File: config.mk
export PLATFORM = ihp-sg13g2
export DESIGN_NAME = capture_buffer_flat
export DESIGN_NICKNAME = d
export VERILOG_FILES = /design/src/rtl/capture_buffer_if.sv /design/src/rtl/capture_buffer.sv /design/src/flat_wrapper.sv
export SDC_FILE = /design/constraint.sdc
export NUM_CORES = 1
export LEC_CHECK = 0
export ABC_AREA = 0
export BUFFER_PORTS_ARGS = -buffer_cell sg13g2_buf_2
export CELL_PAD_IN_SITES_DETAIL_PLACEMENT = 0
export CELL_PAD_IN_SITES_GLOBAL_PLACEMENT = 1
export CORE_ASPECT_RATIO = 1.25
export CORE_MARGIN = 18
export CORE_UTILIZATION = 37
export DETAILED_ROUTE_END_ITERATION = 8
export PLACE_DENSITY_LB_ADDON = 0.1
export SLEW_MARGIN = 15
export SYNTH_ARGS = -nofsm -noshare
export SYNTH_HDL_FRONTEND = slang
export SYNTH_SLANG_ARGS = --single-unit
File: constraint.sdc
create_clock -name clk_PLL -period 1.95 [get_ports clk_PLL]
set_input_delay 0.2925 -clock clk_PLL [delete_from_list [all_inputs] [get_ports clk_PLL]]
set_output_delay 0.2925 -clock clk_PLL [all_outputs]
set_load 0.01 [all_outputs]
File: src/rtl/capture_buffer_if.sv
// Readout handshake bundle between the capture buffer and the host-readout stage.
//   rdValid - producer has a sample on rdData
//   rdReady - consumer accepts rdData this cycle
//   rdData  - readout sample, DATA_WIDTH bits
//   rdLast  - marks the final sample of a capture
// master: the capture buffer (drives valid/data/last). slave: the host-readout stage.
interface capture_buffer_if #(
    parameter int DATA_WIDTH = 3
);
    logic                  rdValid;
    logic                  rdReady;
    logic [DATA_WIDTH-1:0] rdData;
    logic                  rdLast;

    modport master (output rdValid, output rdData, output rdLast, input rdReady);
    modport slave  (input rdValid, input rdData, input rdLast, output rdReady);
endinterface

File: src/rtl/capture_buffer.sv
// Capture buffer sitting directly behind the trigger stage.
// Keeps a circular pre-trigger history, records a fixed post-trigger window so that
// every capture is exactly DEPTH samples, then streams it oldest-first over the
// rd handshake. Pulses trigClear when an arm is accepted to clear the sticky trigger.
// Ports:
//   clk_PLL      - sampling clock (shared with the trigger stage)
//   reset        - synchronous, active-low
//   arm          - start-capture request, honoured only while idle
//   dataIn       - sample from the trigger stage
//   triggerIn    - sticky trigger flag from the trigger stage
//   preTrigDepth - pre-trigger sample count, latched at arm
//   trigClear    - one-cycle pulse resetting the trigger stage
//   busy         - capture or readout in progress
//   done         - capture complete; held until the next accepted arm
//   rd           - readout handshake (rdValid/rdReady/rdData/rdLast)
module capture_buffer #(
    parameter int DATA_WIDTH = 3,
    parameter int ADDR_WIDTH = 8
) (
    input  logic                  clk_PLL,
    input  logic                  reset,
    input  logic                  arm,
    input  logic [DATA_WIDTH-1:0] dataIn,
    input  logic                  triggerIn,
    input  logic [ADDR_WIDTH-1:0] preTrigDepth,
    output logic                  trigClear,
    output logic                  busy,
    output logic                  done,
    capture_buffer_if.master      rd
);
    localparam int DEPTH = 2**ADDR_WIDTH;
    localparam logic [ADDR_WIDTH:0]   DEPTH_C  = (ADDR_WIDTH+1)'(DEPTH);
    localparam logic [ADDR_WIDTH:0]   CNT_ONE  = (ADDR_WIDTH+1)'(1);
    localparam logic [ADDR_WIDTH-1:0] ADDR_ONE = ADDR_WIDTH'(1);

    typedef enum logic [2:0] {IDLE, FILL, ARMED, POST, READOUT} state_t;
    state_t state, stateNext;

    logic [DATA_WIDTH-1:0] mem [DEPTH];
    logic [ADDR_WIDTH-1:0] wrPtr;
    logic [ADDR_WIDTH-1:0] rdAddr;
    logic [ADDR_WIDTH-1:0] preLat;
    logic [ADDR_WIDTH:0]   wrCnt;
    logic [ADDR_WIDTH:0]   rdCnt;
    logic [ADDR_WIDTH:0]   postLen;
    logic                  writeEn;
    logic                  loadEn;
    logic                  xferLast;

    logic                  vld_p1;
    logic [DATA_WIDTH-1:0] rdData_p1;
    logic                  rdLast_p1;

    // preTrigDepth is ADDR_WIDTH bits wide, so it can never exceed DEPTH-1 and
    // latching it directly already gives min(preTrigDepth, DEPTH-1).
    assign postLen  = DEPTH_C - {1'b0, preLat};
    assign writeEn  = (state == FILL) || (state == ARMED) || (state == POST);
    // The output register doubles as the memory read register: reload whenever it
    // is empty or being drained, which sustains one sample per cycle.
    assign loadEn   = (state == READOUT) && (!vld_p1 || rd.rdReady);
    assign xferLast = vld_p1 && rd.rdReady && rdLast_p1;
    assign busy     = (state != IDLE);

    assign rd.rdValid = vld_p1;
    assign rd.rdData  = rdData_p1;
    assign rd.rdLast  = rdLast_p1;

    always_ff @(posedge clk_PLL) begin
        if (!reset) state <= IDLE;
        else        state <= stateNext;
    end

    always_comb begin
        stateNext = state;
        unique case (state)
            IDLE:    if (arm) stateNext = (preTrigDepth == '0) ? ARMED : FILL;
            FILL:    if (wrCnt + CNT_ONE == {1'b0, preLat}) stateNext = ARMED;
            ARMED:   if (triggerIn) stateNext = (postLen == CNT_ONE) ? READOUT : POST;
            POST:    if (wrCnt + CNT_ONE == postLen) stateNext = READOUT;
            READOUT: if (xferLast) stateNext = IDLE;
            default: stateNext = IDLE;
        endcase
    end

    // Sample memory: no reset, contents are meaningless until written.
    always_ff @(posedge clk_PLL) begin
        if (writeEn) mem[wrPtr] <= dataIn;
    end

    always_ff @(posedge clk_PLL) begin
        if (!reset) begin
            wrPtr     <= '0;
            rdAddr    <= '0;
            preLat    <= '0;
            wrCnt     <= '0;
            rdCnt     <= '0;
            trigClear <= 1'b0;
            done      <= 1'b0;
            vld_p1    <= 1'b0;
            rdLast_p1 <= 1'b0;
            rdData_p1 <= '0;
        end else begin
            trigClear <= 1'b0;
            if (writeEn) wrPtr <= wrPtr + ADDR_ONE;
            if ((state != READOUT) && (stateNext == READOUT)) done <= 1'b1;
            case (state)
                IDLE: begin
                    if (arm) begin
                        preLat    <= preTrigDepth;
                        wrPtr     <= '0;
                        wrCnt     <= '0;
                        rdCnt     <= '0;
                        trigClear <= 1'b1;
                        done      <= 1'b0;
                    end
                end
                FILL: wrCnt <= wrCnt + CNT_ONE;
                ARMED: begin
                    // The trigger sample lands at wrPtr; the capture starts pre
                    // samples earlier in the ring.
                    if (triggerIn) begin
                        rdAddr <= wrPtr - preLat;
                        wrCnt  <= CNT_ONE;
                    end
                end
                POST: wrCnt <= wrCnt + CNT_ONE;
                // Read stage: memory -> output register (_p1)
                READOUT: begin
                    if (loadEn) begin
                        if (rdCnt != DEPTH_C) begin
                            rdData_p1 <= mem[rdAddr];
                            vld_p1    <= 1'b1;
                            rdLast_p1 <= (rdCnt == DEPTH_C - CNT_ONE);
                            rdAddr    <= rdAddr + ADDR_ONE;
                            rdCnt     <= rdCnt + CNT_ONE;
                        end else begin
                            vld_p1    <= 1'b0;
                            rdLast_p1 <= 1'b0;
                        end
                    end
                end
                default: ;
            endcase
        end
    end
endmodule

File: src/flat_wrapper.sv
// flat-port wrapper written by rule: the top's interface ports become plain ports
module capture_buffer_flat 
#(
    parameter int DATA_WIDTH = 3,
    parameter int ADDR_WIDTH = 8
)
  (clk_PLL, reset, arm, dataIn, triggerIn, preTrigDepth, trigClear, busy, done, rd_rdValid, rd_rdData, rd_rdLast, rd_rdReady);
  capture_buffer_if #(.DATA_WIDTH(DATA_WIDTH)) rd_i ();
  input  logic clk_PLL;
  input  logic reset;
  input  logic arm;
  input  logic [DATA_WIDTH-1:0] dataIn;
  input  logic triggerIn;
  input  logic [ADDR_WIDTH-1:0] preTrigDepth;
  output logic trigClear;
  output logic busy;
  output logic done;
  output wire logic [$bits(rd_i.rdValid)-1:0] rd_rdValid;
  output wire logic [$bits(rd_i.rdData)-1:0] rd_rdData;
  output wire logic [$bits(rd_i.rdLast)-1:0] rd_rdLast;
  input wire logic [$bits(rd_i.rdReady)-1:0] rd_rdReady;
  assign rd_rdValid = rd_i.rdValid;
  assign rd_rdData = rd_i.rdData;
  assign rd_rdLast = rd_i.rdLast;
  assign rd_i.rdReady = rd_rdReady;
  capture_buffer #(.DATA_WIDTH(DATA_WIDTH), .ADDR_WIDTH(ADDR_WIDTH)) u_core (.clk_PLL(clk_PLL), .reset(reset), .arm(arm), .dataIn(dataIn), .triggerIn(triggerIn), .preTrigDepth(preTrigDepth), .trigClear(trigClear), .busy(busy), .done(done), .rd(rd_i));
endmodule
-- Word-level counts from Yosys, hierarchy flattened
Memories as Yosys holds them, arrays and structs flattened. A register that Yosys moved wholly into a read port is not among the register bits.
Cells that the tools add are included.
- $add $sub $neg: 6
- multiply operators: 0
- divide/modulo/power cells: 0
- $lt $le $gt $ge: 0
- equality and inequality tests: 15
- shift operators: 0
- multiplexer cells: 29
- bitwise logic cells: 0
- reductions and logical operators: 23
- operators by type and width (operator ; count):
    8-bit 2-to-1 mux ; 6
    9-bit 2-to-1 mux ; 4
    9-bit one-hot mux with 3 select lines ; 1
    9-bit by 1-bit adder with 9-bit output, second input constant ; 2
    3-bit 2-to-1 mux ; 6
    9-bit one-hot mux with 2 select lines ; 1
    8-bit by 1-bit adder with 8-bit output, second input constant ; 2
    8-bit one-hot mux with 2 select lines ; 1
    3-bit one-hot mux with 5 select lines ; 1
    9-bit by 1-bit equality test with 1-bit output, second input constant ; 1
    9-bit by 8-bit equality test with 1-bit output ; 1
    9-bit by 8-bit equality test with 1-bit output, second input constant ; 1
    9-bit equality test ; 1
    9-bit != test, second input constant ; 1
    9-bit by 8-bit subtractor with 9-bit output, first input constant ; 1
    8-bit zero test ; 1
    1-bit 2-to-1 mux ; 8
    4-bit AND reduction ; 2
    8-bit subtractor ; 1
    3-bit by 2-bit equality test with 1-bit output, second input constant ; 2
    3-bit equality test, second input constant ; 2
    2-bit != test, second input constant ; 3
    2-bit AND reduction ; 3
    3-bit AND reduction ; 2
    other kinds (11) ; 19
- register bits after elaboration: 49
- bits in latches: 0
- bits in writable memories: 768
- bits in read-only memories: 0
- input bits: 16
- output and inout bits: 8
- logic and storage cells: 84
- memories: 1
- memories (name ; depth ; bits a word ; read ports ; clocked after Yosys merged registers in ; wr ports ; line ; source):
    u_core.mem ; 256 ; 3 ; 1 ; 1 ; 1 ; capture_buffer.sv:39 ; logic [DATA_WIDTH-1:0] mem [DEPTH];

-- Logic depth before layout (Yosys ltp)
Gate-level depths: netlist of run 1.
- word-level depth: 10
- gate-level depth with buffers: 12

-- Worst setup path after synthesis of run 1
OpenSTA, ideal clock, no wires.
- kind: reg2reg
- start point: reg u_core.rdAddr[0]
- end point: reg u_core.rdData_p1[2] (netlist: u_core.rd.rdData[2]) (read register of u_core.mem)
- arrival time: 1.433 ns
- slack: 0.398 ns
- stages on the path, launching flop included: 10
- path buffers: 4
- cells stage by stage: dfrbpq_1 buf_8 buf_8 buf_4 buf_2 mux4_1 mux4_1 a221oi_1 a21oi_1 or2_1
- RTL lines (item ; line ; source):
    from (decl) ; capture_buffer.sv:41 ; logic [ADDR_WIDTH-1:0] rdAddr;
    from (signal assigned) ; capture_buffer.sv:122 ; rdAddr <= wrPtr - preLat;
    from (signal assigned) ; capture_buffer.sv:134 ; rdAddr <= rdAddr + ADDR_ONE;
    to (decl) ; capture_buffer.sv:51 ; logic [DATA_WIDTH-1:0] rdData_p1;

==> results of run 1 <==
cell families (layout without fill, tap and decap cells):
family          count (synthesis)  in the layout  synth area share (%)
mux                           979            979                  28.6
compound gates                254            254                  3.56
simple gates                  709            709                  8.09
xor+xnor                       34             34                 0.669
buf+inv                       330            678                  4.64
other cells                     1            820               0.00984
flops                         820            820                  54.5
worst paths after layout:
path / depth (start not counted) / from / to
min: 3 / preTrigDepth[5] / u_core.preLat[5]$_SDFFE_PN0P_
min reg2reg: 2 / u_core.done$_SDFF_PN0_ / u_core.done$_SDFF_PN0_
max reg2reg: 10 / u_core.rdAddr[0]$_SDFFE_PN0P_ / u_core.rd.rdData[0]$_SDFFE_PN0P_
max: 10 / u_core.rdAddr[0]$_SDFFE_PN0P_ / u_core.rd.rdData[0]$_SDFFE_PN0P_
worst register-to-register path, stage by stage, from the launching register on:
cell      delay [ns]
dfrbpq_2        0.20
buf_8           0.11
buf_1           0.10
buf_8           0.11
buf_2           0.20
mux4_1          0.28
a22oi_1         0.18
a21o_1          0.20
a22oi_1         0.13
nor4_2          0.18
nor4_2          0.07
cell type report:
class / count / area (um2) / area share (%)
Sequential cell: 820 / 40200 / 45.8
Multi-Input combinational cell: 1976 / 30300 / 34.5
Tie cell: 820 / 5950 / 6.78
Clock buffer: 129 / 5850 / 6.67
Timing Repair Buffer: 529 / 5410 / 6.16
Inverter: 19 / 105 / 0.120
Clock inverter: 1 / 10.9 / 0.0124
what timing repair did:
item,CTS,global route
endpoints found under the hold margin,7,0
setup endpoints to repair,2,62
gates resized for setup,3,47
setup buffers,0,2
hold buffers,7,0
pin swaps,3,16
through the flow:
stage / setup TNS [ns] / power, mW / setup WS, ns / cell area, um2 / hold WS [ns]
after floorplan: 0 / 24.6 / 0.398 / 79700 / 0.291
after global placement: -0.159 / 25.2 / -0.121 / 81500 / 0.292
after detailed placement: -0.0968 / 25.2 / -0.0891 / 81500 / 0.292
after CTS: 0 / 40.0 / 0.00409 / 87500 / 0.0476
after global routing: -0.0799 / 40.8 / -0.0466 / 87800 / 0.0666
final: 0 / 39.9 / 0.0880 / 87800 / 0.121
flip-flops by register name (all words and copies together) (netlist names), 3 cells and up:
name and flops:
u_core.preLat 8, u_core.wrCnt 9, u_core.rd.rdData 3, u_core.wrPtr 8, u_core.state 3, u_core.mem 768
u_core.rdAddr 8, u_core.rdCnt 9
placed cells by master, fill, tap and decap left out, drive strengths merged:
| cell type | count |
|---|---|
| and4 | 5 |
| nand2 | 273 |
| and2 | 19 |
| mux2 | 814 |
| buf | 651 |
| a22oi | 49 |
| and3 | 7 |
| nor2 | 123 |
| nor3 | 43 |
| or3 | 6 |
| a221oi | 33 |
| nor2b | 69 |
| nand3 | 35 |
| mux4 | 165 |
| tiehi | 820 |
| dlygate4sd3 | 7 |
| inv | 20 |
| xnor2 | 18 |
| or4 | 4 |
| o21ai | 106 |
| dfrbpq | 820 |
| nor4 | 9 |
| nand2b | 78 |
| a21oi | 56 |
| or2 | 11 |
| nand3b | 9 |
| xor2 | 16 |
| nand4 | 18 |
| a21o | 10 |
power by group through the flow:
stage,Sequential (mW),Combinational [mW],Clock [mW]
global route,23.4,1.83,15.6
detailed placement,23.5,1.63,0
floorplan,23.4,1.18,0
finish,23.4,1.66,14.8
global placement,23.5,1.63,0
CTS,23.4,1.65,15.0
per-layer routing:
layer | part of all wire [%] | global-route usage (%)
Metal5 | 0 | 0
Metal4 | 1.9 | 0.176
Metal3 | 44 | 15.2
Metal2 | 55 | 23.6
==> flow_summary_export.csv, run 1 <==
group,metric,value,unit
synthesis,ys_ff_latch,820,
critical_path,r2r_setup_slack,0.09,ns
outcome,failed_checks,"fanout limit",
critical_path,worstSetupEndpointType,"register",
timing,rsz0062_at_grt,"yes",
timing,relSlewSlack,84.4,%
clock_tree,clock_latency,0.38,ns
final_layout,drive_gt1_share,9.25,%
timing,hold_viol,0,
hold_path,hp-class,"primary input to register",
power_and_ir_drop,p_per_area,454,nW/um2
critical_path,worstPathMaxFanout,8,
placement,dpl.cell_count,4155,
synthesis,yosysSeqAreaShare,54.5,%
power_and_ir_drop,internal_power,33.5,mW
drt,wl_metal4,3310,um
timing,report.final.slew_viol_count,0,
floorplanning,start_util,37.3,%
drt,dr.first_iter.drc_count,1261,
timing,finalSetupViolCount,0,
clock_tree,cts_buffers,120,
drt,vias,26200,
timing,period_needed,1.86,ns
final_layout,final_core_util,44.4,%
power_and_ir_drop,switching_share,16.0,%
synthesis,ys.warnings.count,1,
clock_tree,h-tree-depth,4,
placement,port_buffers,23,
synthesis,synth-main-ff-cell,"dfrbpq_1",
drt,drcViolationCount,0,
critical_path,worstPathRequired,2.19,ns
placement,hpwl,134000,um
power_and_ir_drop,combPwrFrac,4.2,%
final_layout,diodes,0,
global_routing,grt_max_degree,17,
global_routing,grt-ovfl-total,0,
global_routing,grt_pass1_wl,243000,um
floorplanning,die_h,535,um
critical_path,crit_buf_inv,4,
floorplanning,taps,0,
synthesis,synth.top_cells.by_area,"dfrbpq_1 (54%), mux2_1 (20%), mux4_1 (8.5%)",
clock_tree,path_clk_slew,0.03,ns
timing,tightest_slew,0.392,ns
global_routing,grt_antenna_before_repair,3,
synthesis,syn_avg_cell_area,23.6,um2
critical_path,cpPeakStageDelay,0.27,ns
floorplanning,die_w,435,um
critical_path,critPathKind,"register to register",
drt,drt_wl_total,174000,um
final_layout,fin_nets,4302,
power_and_ir_drop,power.switching,6.39,mW
power_and_ir_drop,power_frac_clock,37.2,%
critical_path,cpMaxStageDelayCell,"mux4_1",
floorplanning,coreArea,198000,um2
final_layout,syn_to_final_growth,19.0,%
timing,period_share,95.5,%
drt,wire_per_inst,40.4,um
drt,wl_metal2,94600,um
critical_path,critical_path_arrival,2.10,ns
synthesis,synth.distinct_cells,43,
clock_tree,clock_path_buffers,3,
power_and_ir_drop,ir_drop,10.4,mV
synthesis,syn_area,73700,um2
flow_run,maxCapViolCount,0,
clock_tree,cts_sinks,820,
outcome,status,"finished with violations",
synthesis,synth_most_common_cell,"dfrbpq_1",
timing,drv_fanout,1,
synthesis,yosysTopAreaCell,"dfrbpq_1",
synthesis,synthCells,3127,
power_and_ir_drop,power.leakage,7450,nW
critical_path,cp_cell_sequence,"buf_8, buf_1, buf_8, buf_2, mux4_1, a22oi_1, a21o_1, a22oi_1, nor4_2, nor4_2",
floorplanning,rows,131,
timing,finClkSkew,0.0245,ns
final_layout,final_cells,4294,
synthesis,synth_common_cells,"dfrbpq_1 (820), mux2_1 (814), nand2_1 (272), mux4_1 (165), buf_1 (146)",
critical_path,crit_path_start_kind,"register",
placement,gp_congestion,0.460,
drt,drtAntennaViolNets,0,
global_routing,grt_pass1_vias,28300,
critical_path,crit_family,"buffers and inverters",
floorplanning,io_pins,24,
synthesis,synth_top_area_share,54.5,%
timing,fmax,537,MHz
clock_tree,cts_root_buf,"buf_16",
drt,wl_metal3,75600,um
final_layout,fill_cells,11300,
power_and_ir_drop,power_frac_seq,58.6,%
floorplanning,dieArea,233000,um2
clock_tree,cts_tree,"built",
drt,viasPerCell,6.10,
drt,drtPass1Iterations,4,
global_routing,grt_usage,9.56,%
(Power assumes the default switching activity.)
==> run 2: changes to the inputs <==
Settings changed: CTS_BUF_LIST set to sg13g2_buf_16.
Clock period 1.95 ns to 1.8 ns, I/O delays scaled along.
==> flow_summary_export.csv, run 2 (same netlist as run 1, synthesis figures left out) <==
group,metric,value,unit
outcome,status,"finished with violations",
timing,fin_ws,-0.0350,ns
critical_path,cp_common_cell,"buf_4",
clock_tree,h-tree-depth,4,
critical_path,cpMaxStageDelayCell,"nand4_1",
drt,wire_per_inst,39.2,um
power_and_ir_drop,power.switching,6.88,mW
critical_path,r2r_setup_slack,-0.04,ns
timing,report.final.slew_viol_count,0,
power_and_ir_drop,combPwrFrac,4.1,%
clock_tree,cts_root_buf,"buf_16",
drt,drtPass1Iterations,5,
critical_path,crit_family,"buffers and inverters",
timing,fmax,545,MHz
final_layout,layout_commonest_cell,"tiehi",
timing,finClkSkew,0.0155,ns
final_layout,drive_gt1_share,10.4,%
placement,port_buffers,23,
critical_path,worstPathRequired,2.05,ns
drt,dr.first_iter.drc_count,1321,
power_and_ir_drop,power_frac_clock,37.2,%
floorplanning,rows,131,
placement,post_dp_cell_area,82600,um2
drt,vias,26400,
timing,drv_fanout,1,
timing,relSlewSlack,85.0,%
global_routing,grt_pass1_vias,28500,
clock_tree,clock_path_buffers,3,
floorplanning,coreArea,198000,um2
final_layout,fin_nets,4390,
global_routing,grt-ovfl-total,0,
timing,tightest_slew,0.376,ns
clock_tree,cts_sinks,820,
critical_path,critical_path_arrival,2.08,ns
outcome,failed_checks,"fanout limit, setup timing",
timing,rsz0062_at_grt,"yes",
critical_path,crit_path_start_kind,"register",
final_layout,fill_cells,11300,
flow_run,maxCapViolCount,0,
final_layout,diodes,0,
power_and_ir_drop,switching_share,15.9,%
clock_tree,cts_buffers,120,
critical_path,crit_buf_inv,4,
drt,viasPerCell,6.03,
floorplanning,io_pins,24,
drt,drt_wl_total,172000,um
global_routing,grt_max_degree,17,
final_layout,final_area,89200,um2
timing,finalSetupViolCount,2,
clock_tree,path_clk_slew,0.03,ns
power_and_ir_drop,finalPower,43.1,mW
placement,gp_congestion,0.445,
critical_path,cpPeakStageDelay,0.31,ns
clock_tree,cts_tree,"built",
clock_tree,clock_latency,0.38,ns
hold_path,hp-class,"primary input to register",
final_layout,largest_register,"u_core.mem",
drt,drtAntennaViolNets,0,
drt,wl_metal4,3790,um
global_routing,grt_pass1_wl,243000,um
critical_path,cp_cell_sequence,"buf_8, buf_4, buf_4, mux4_1, o21ai_1, nand4_1, buf_4, a22oi_1, a21oi_1",
power_and_ir_drop,internal_power,36.3,mW
drt,drcViolationCount,0,
timing,period_needed,1.84,ns
global_routing,grt_antenna_before_repair,4,
power_and_ir_drop,p_per_area,484,nW/um2
timing,hold_viol,0,
final_layout,largest_reg_flops,768,
power_and_ir_drop,power_frac_seq,58.6,%
drt,wl_metal2,92700,um
floorplanning,die_w,435,um
placement,hpwl,132000,um
floorplanning,dieArea,233000,um2
floorplanning,die_h,535,um
critical_path,worstSetupEndpointType,"register",
power_and_ir_drop,power.leakage,7370,nW
final_layout,layout_common_cells,"tiehi (820), dfrbpq_1 (817), mux2_1 (814)",
floorplanning,start_util,37.3,%
final_layout,top_regs,"u_core.mem: 768 flops, u_core.rdCnt: 9 flops, u_core.wrCnt: 9 flops",
drt,wl_metal3,75000,um
power_and_ir_drop,ir_drop,12.5,mV
timing,period_share,102,%
global_routing,grt_usage,9.49,%
critical_path,worstPathMaxFanout,8,
critical_path,critPathKind,"register to register",
floorplanning,taps,0,
final_layout,syn_to_final_growth,21.0,%
run 2: cell type report:
cell class | instances | area [um2] | area share [%]
clock buffer | 129 | 5850 | 6.56
inverter | 19 | 105 | 0.118
multi-input combinational | 1976 | 30300 | 33.9
sequential | 820 | 40200 | 45.0
clock inverter | 1 | 10.9 | 0.0122
timing repair buffer | 617 | 6840 | 7.67
tie | 820 | 5950 | 6.67
run 2: routing by layer:
layer | share of wire (%) | global-route usage, %
Metal3 | 44 | 15.2
Metal5 | 0.029 | 0
Metal4 | 2.2 | 0.223
Metal2 | 54 | 23.3
run 2: worst paths after layout:
| check | start | depth (start not counted) | end |
|---|---|---|---|
| max | u_core.rdAddr[0]$_SDFFE_PN0P_ | 9 | u_core.rd.rdData[1]$_SDFFE_PN0P_ |
| min | reset | 3 | u_core.rd.rdData[1]$_SDFFE_PN0P_ |
| min reg2reg | u_core.done$_SDFF_PN0_ | 2 | u_core.done$_SDFF_PN0_ |
| max reg2reg | u_core.rdAddr[0]$_SDFFE_PN0P_ | 9 | u_core.rd.rdData[1]$_SDFFE_PN0P_ |
run 2: per-stage QoR:
| stage | setup slack [ns] | hold WS, ns | TNS [ns] | std cells | utilization [%] |
|---|---|---|---|---|---|
| 4_1_cts | -0.0327 | 0.0597 | -0.0414 | 4363 | 45.0 |
| 3_3_place_gp | -0.220 | 0.291 | -0.539 | 4222 | 41.8 |
| 3_5_place_dp | -0.383 | 0.292 | -0.969 | 4224 | 41.8 |
| 2_1_floorplan | 0.248 | 0.291 | 0 | 3946 | - |
| 6_report | -0.0350 | 0.150 | -0.0597 | 4382 | 45.2 |
| 5_1_grt | -0.115 | 0.0778 | -0.355 | 4382 | 45.2 |
run 2: power by group through the flow:
| stage | logic (mW) | clock network [mW] | registers (mW) |
|---|---|---|---|
| after global placement | 1.75 | 0 | 25.5 |
| after CTS | 1.78 | 16.2 | 25.3 |
| after global routing | 1.99 | 16.9 | 25.3 |
| after floorplan | 1.28 | 0 | 25.4 |
| after detailed placement | 1.76 | 0 | 25.5 |
| final | 1.79 | 16.1 | 25.3 |
run 2: timing repair:
item	in CTS	in global routing
hold buffers	8	0
resized for setup	37	34
setup endpoints to repair	25	123
hold endpoints to repair	8	0
pin swaps	16	23
setup buffers	1	19
run 2: worst min-delay path: stages:
cell,delay (ns)
buf_2,0.13
o21ai_1,0.06
a21oi_1,0.03
==> run 3: changes to the inputs <==
==> constraint.sdc (replaced) <==
create_clock -name clk_PLL -period 1.8 [get_ports clk_PLL]
set_input_delay 0 -clock clk_PLL [delete_from_list [all_inputs] [get_ports clk_PLL]]
set_output_delay 0 -clock clk_PLL [all_outputs]
set_load 0.01 [all_outputs]
==> flow_summary_export.csv, run 3 (same netlist as run 1, synthesis figures left out) <==
group,metric,value,unit
outcome,status,"finished with violations",
outcome,failed_checks,"fanout limit",
critical_path,r2r_end,"u_core.rd.rdData[1]$_SDFFE_PN0P_",
timing,tightest_slew,0.364,ns
final_layout,fin_nets,4375,
critical_path,crit_path_start_kind,"register",
global_routing,grtUsagemetal3,15.2,%
timing,fmax,560,MHz
placement,dpl.cell_count,4210,
critical_path,cp_common_cell,"buf_1",
flow_run,maxCapViolCount,0,
critical_path,crit_buf_inv,4,
final_layout,seq_area,40200,um2
final_layout,multi_input_area,30300,um2
floorplanning,rows,131,
drt,viasPerCell,6.02,
global_routing,grt-ovfl-total,0,
timing,finalSetupViolCount,0,
final_layout,final_cells,4367,
drt,vias,26300,
drt,drtPass1Iterations,5,
critical_path,worstReg2RegStart,"u_core.rdAddr[3]$_SDFFE_PN0P_",
final_layout,largest_register,"u_core.mem",
floorplanning,io_pins,24,
global_routing,grt_max_degree,17,
timing,rsz0062_at_grt,"yes",
critical_path,r2r_setup_slack,0.01,ns
power_and_ir_drop,power.leakage,7380,nW
hold_path,hold_path_end,"u_core.preLat[5]$_SDFFE_PN0P_",
clock_tree,cts_tree,"built",
critical_path,worstPathRequired,2.03,ns
timing,finClkSkew,0.0145,ns
hold_path,hold_path_depth,4,
final_layout,drive_gt1_share,10.4,%
final_layout,layout_commonest_cell,"tiehi",
timing,setup_tns,0,ns
hold_path,hp-class,"primary input to register",
floorplanning,taps,0,
drt,drcViolationCount,0,
critical_path,worstPathMaxFanout,5,
floorplanning,die_w,435,um
global_routing,grt_pass1_wl,244000,um
critical_path,critical_path_arrival,2.02,ns
global_routing,metal4_usage,0.102,%
placement,port_buffers,23,
timing,relSlewSlack,85.5,%
global_routing,grt_pass1_vias,28500,
critical_path,crit_family,"buffers and inverters",
global_routing,grt_antenna_before_repair,0,
clock_tree,h-tree-depth,4,
final_layout,layout_common_cells,"tiehi (820), dfrbpq_1 (817), mux2_1 (813)",
clock_tree,cts_sinks,820,
critical_path,reg2regPathDepth,10,
placement,hpwl,134000,um
timing,period_needed,1.79,ns
global_routing,grt_busiest_layer,"Metal2",
critical_path,cpMaxStageDelayCell,"dfrbpq_1",
final_layout,syn_to_final_growth,20.9,%
critical_path,cpPeakStageDelay,0.23,ns
floorplanning,die_h,535,um
drt,dr.first_iter.drc_count,1487,
timing,hold_viol,0,
hold_path,hold_start,"preTrigDepth[5]",
power_and_ir_drop,p_per_area,484,nW/um2
critical_path,worstSetupEndpointType,"register",
clock_tree,cts_root_buf,"buf_16",
critical_path,critPathKind,"register to register",
final_layout,diodes,0,
drt,wire_per_inst,39.4,um
final_layout,fill_cells,11300,
floorplanning,start_util,37.3,%
timing,drv_fanout,1,
clock_tree,clock_latency,0.37,ns
floorplanning,dieArea,233000,um2
timing,report.final.slew_viol_count,0,
floorplanning,coreArea,198000,um2
timing,period_share,99.2,%
critical_path,cp_cell_sequence,"buf_1, buf_1, nand2_1, buf_1, a221oi_1, o21ai_1, nand4_1, buf_2, a22oi_1, a21oi_1",
clock_tree,cts_buffers,120,
global_routing,grt_usage,9.52,%
drt,drt_wl_total,172000,um
clock_tree,clock_path_buffers,3,
global_routing,use_metal2,23.5,%
power_and_ir_drop,ir_drop,9.80,mV
clock_tree,path_clk_slew,0.03,ns
final_layout,top_regs,"u_core.mem: 768 flops, u_core.rdCnt: 9 flops, u_core.wrCnt: 9 flops",
placement,gp_congestion,0.446,
final_layout,largest_reg_flops,768,
drt,drtAntennaViolNets,0,
[run 3: changes by cell type in the layout (fill, tap and decap cells not counted), sizes merged]
cell and delta:
dlygate4sd3 +10, buf -25
[run 3: report_power, final]
part	switching (mW)	internal, mW
registers	0.275	25.0
logic	0.952	0.854
clock network	5.65	10.4
[run 3: final cells by class]
class	count	share of cell area, %
Clock buffer	129	6.56
Timing Repair Buffer	602	7.64
Sequential cell	820	45.1
Multi-Input combinational cell	1976	33.9
Inverter	19	0.118
Tie cell	820	6.67
Clock inverter	1	0.0122
[run 3: per-stage QoR]
| step | setup WS [ns] | hold WS (ns) | power [mW] | util, % | area, um2 |
|---|---|---|---|---|---|
| 2_1_floorplan | 0.248 | 0.101 | 26.6 | - | 79700 |
| 3_3_place_gp | -0.132 | 0.186 | 27.2 | 41.8 | 82600 |
| 5_1_grt | -0.0937 | 0.0950 | 44.2 | 45.1 | 89200 |
| 4_1_cts | -0.0529 | 0.0842 | 43.3 | 45.0 | 88800 |
| 6_report | 0.0149 | 0.187 | 43.2 | 45.1 | 89200 |
| 3_5_place_dp | -0.134 | 0.187 | 27.2 | 41.8 | 82600 |
[run 3: repair_timing]
item                                   4_1_cts  5_1_grt
endpoints found under the hold margin       35        0
setup buffers                                3        6
hold buffers                                18        0
pin swaps                                    8       15
setup endpoints to repair                   16      140
resized for setup                           10       51
[run 3: per-layer routing]
| metal | share of wire [%] | wire, um |
|---|---|---|
| Metal5 | 0.027 | 46 |
| Metal4 | 1.8 | 3050 |
| Metal3 | 44 | 75300 |
| Metal2 | 54 | 93800 |
[run 3: worst min-delay path, stage by stage]
cell           delay, ns
dlygate4sd3_1       0.36
buf_2               0.08
nand2_1             0.03
a21oi_1             0.05
[run 3: worst max path at each step]
stage | startpoint | endpoint | cells after the start
after floorplan | u_core.rdAddr[0]$_SDFFE_PN0P_ | u_core.rd.rdData[2]$_SDFFE_PN0P_ | 9
after global placement | u_core.rdAddr[0]$_SDFFE_PN0P_ | u_core.rd.rdData[1]$_SDFFE_PN0P_ | 12
after detailed placement | u_core.rdAddr[0]$_SDFFE_PN0P_ | u_core.rd.rdData[1]$_SDFFE_PN0P_ | 11
after CTS | u_core.rdAddr[2]$_SDFFE_PN0P_ | u_core.rd.rdData[1]$_SDFFE_PN0P_ | 10
after global routing | u_core.rdAddr[0]$_SDFFE_PN0P_ | u_core.rd.rdData[1]$_SDFFE_PN0P_ | 11
final | u_core.rdAddr[3]$_SDFFE_PN0P_ | u_core.rd.rdData[1]$_SDFFE_PN0P_ | 10
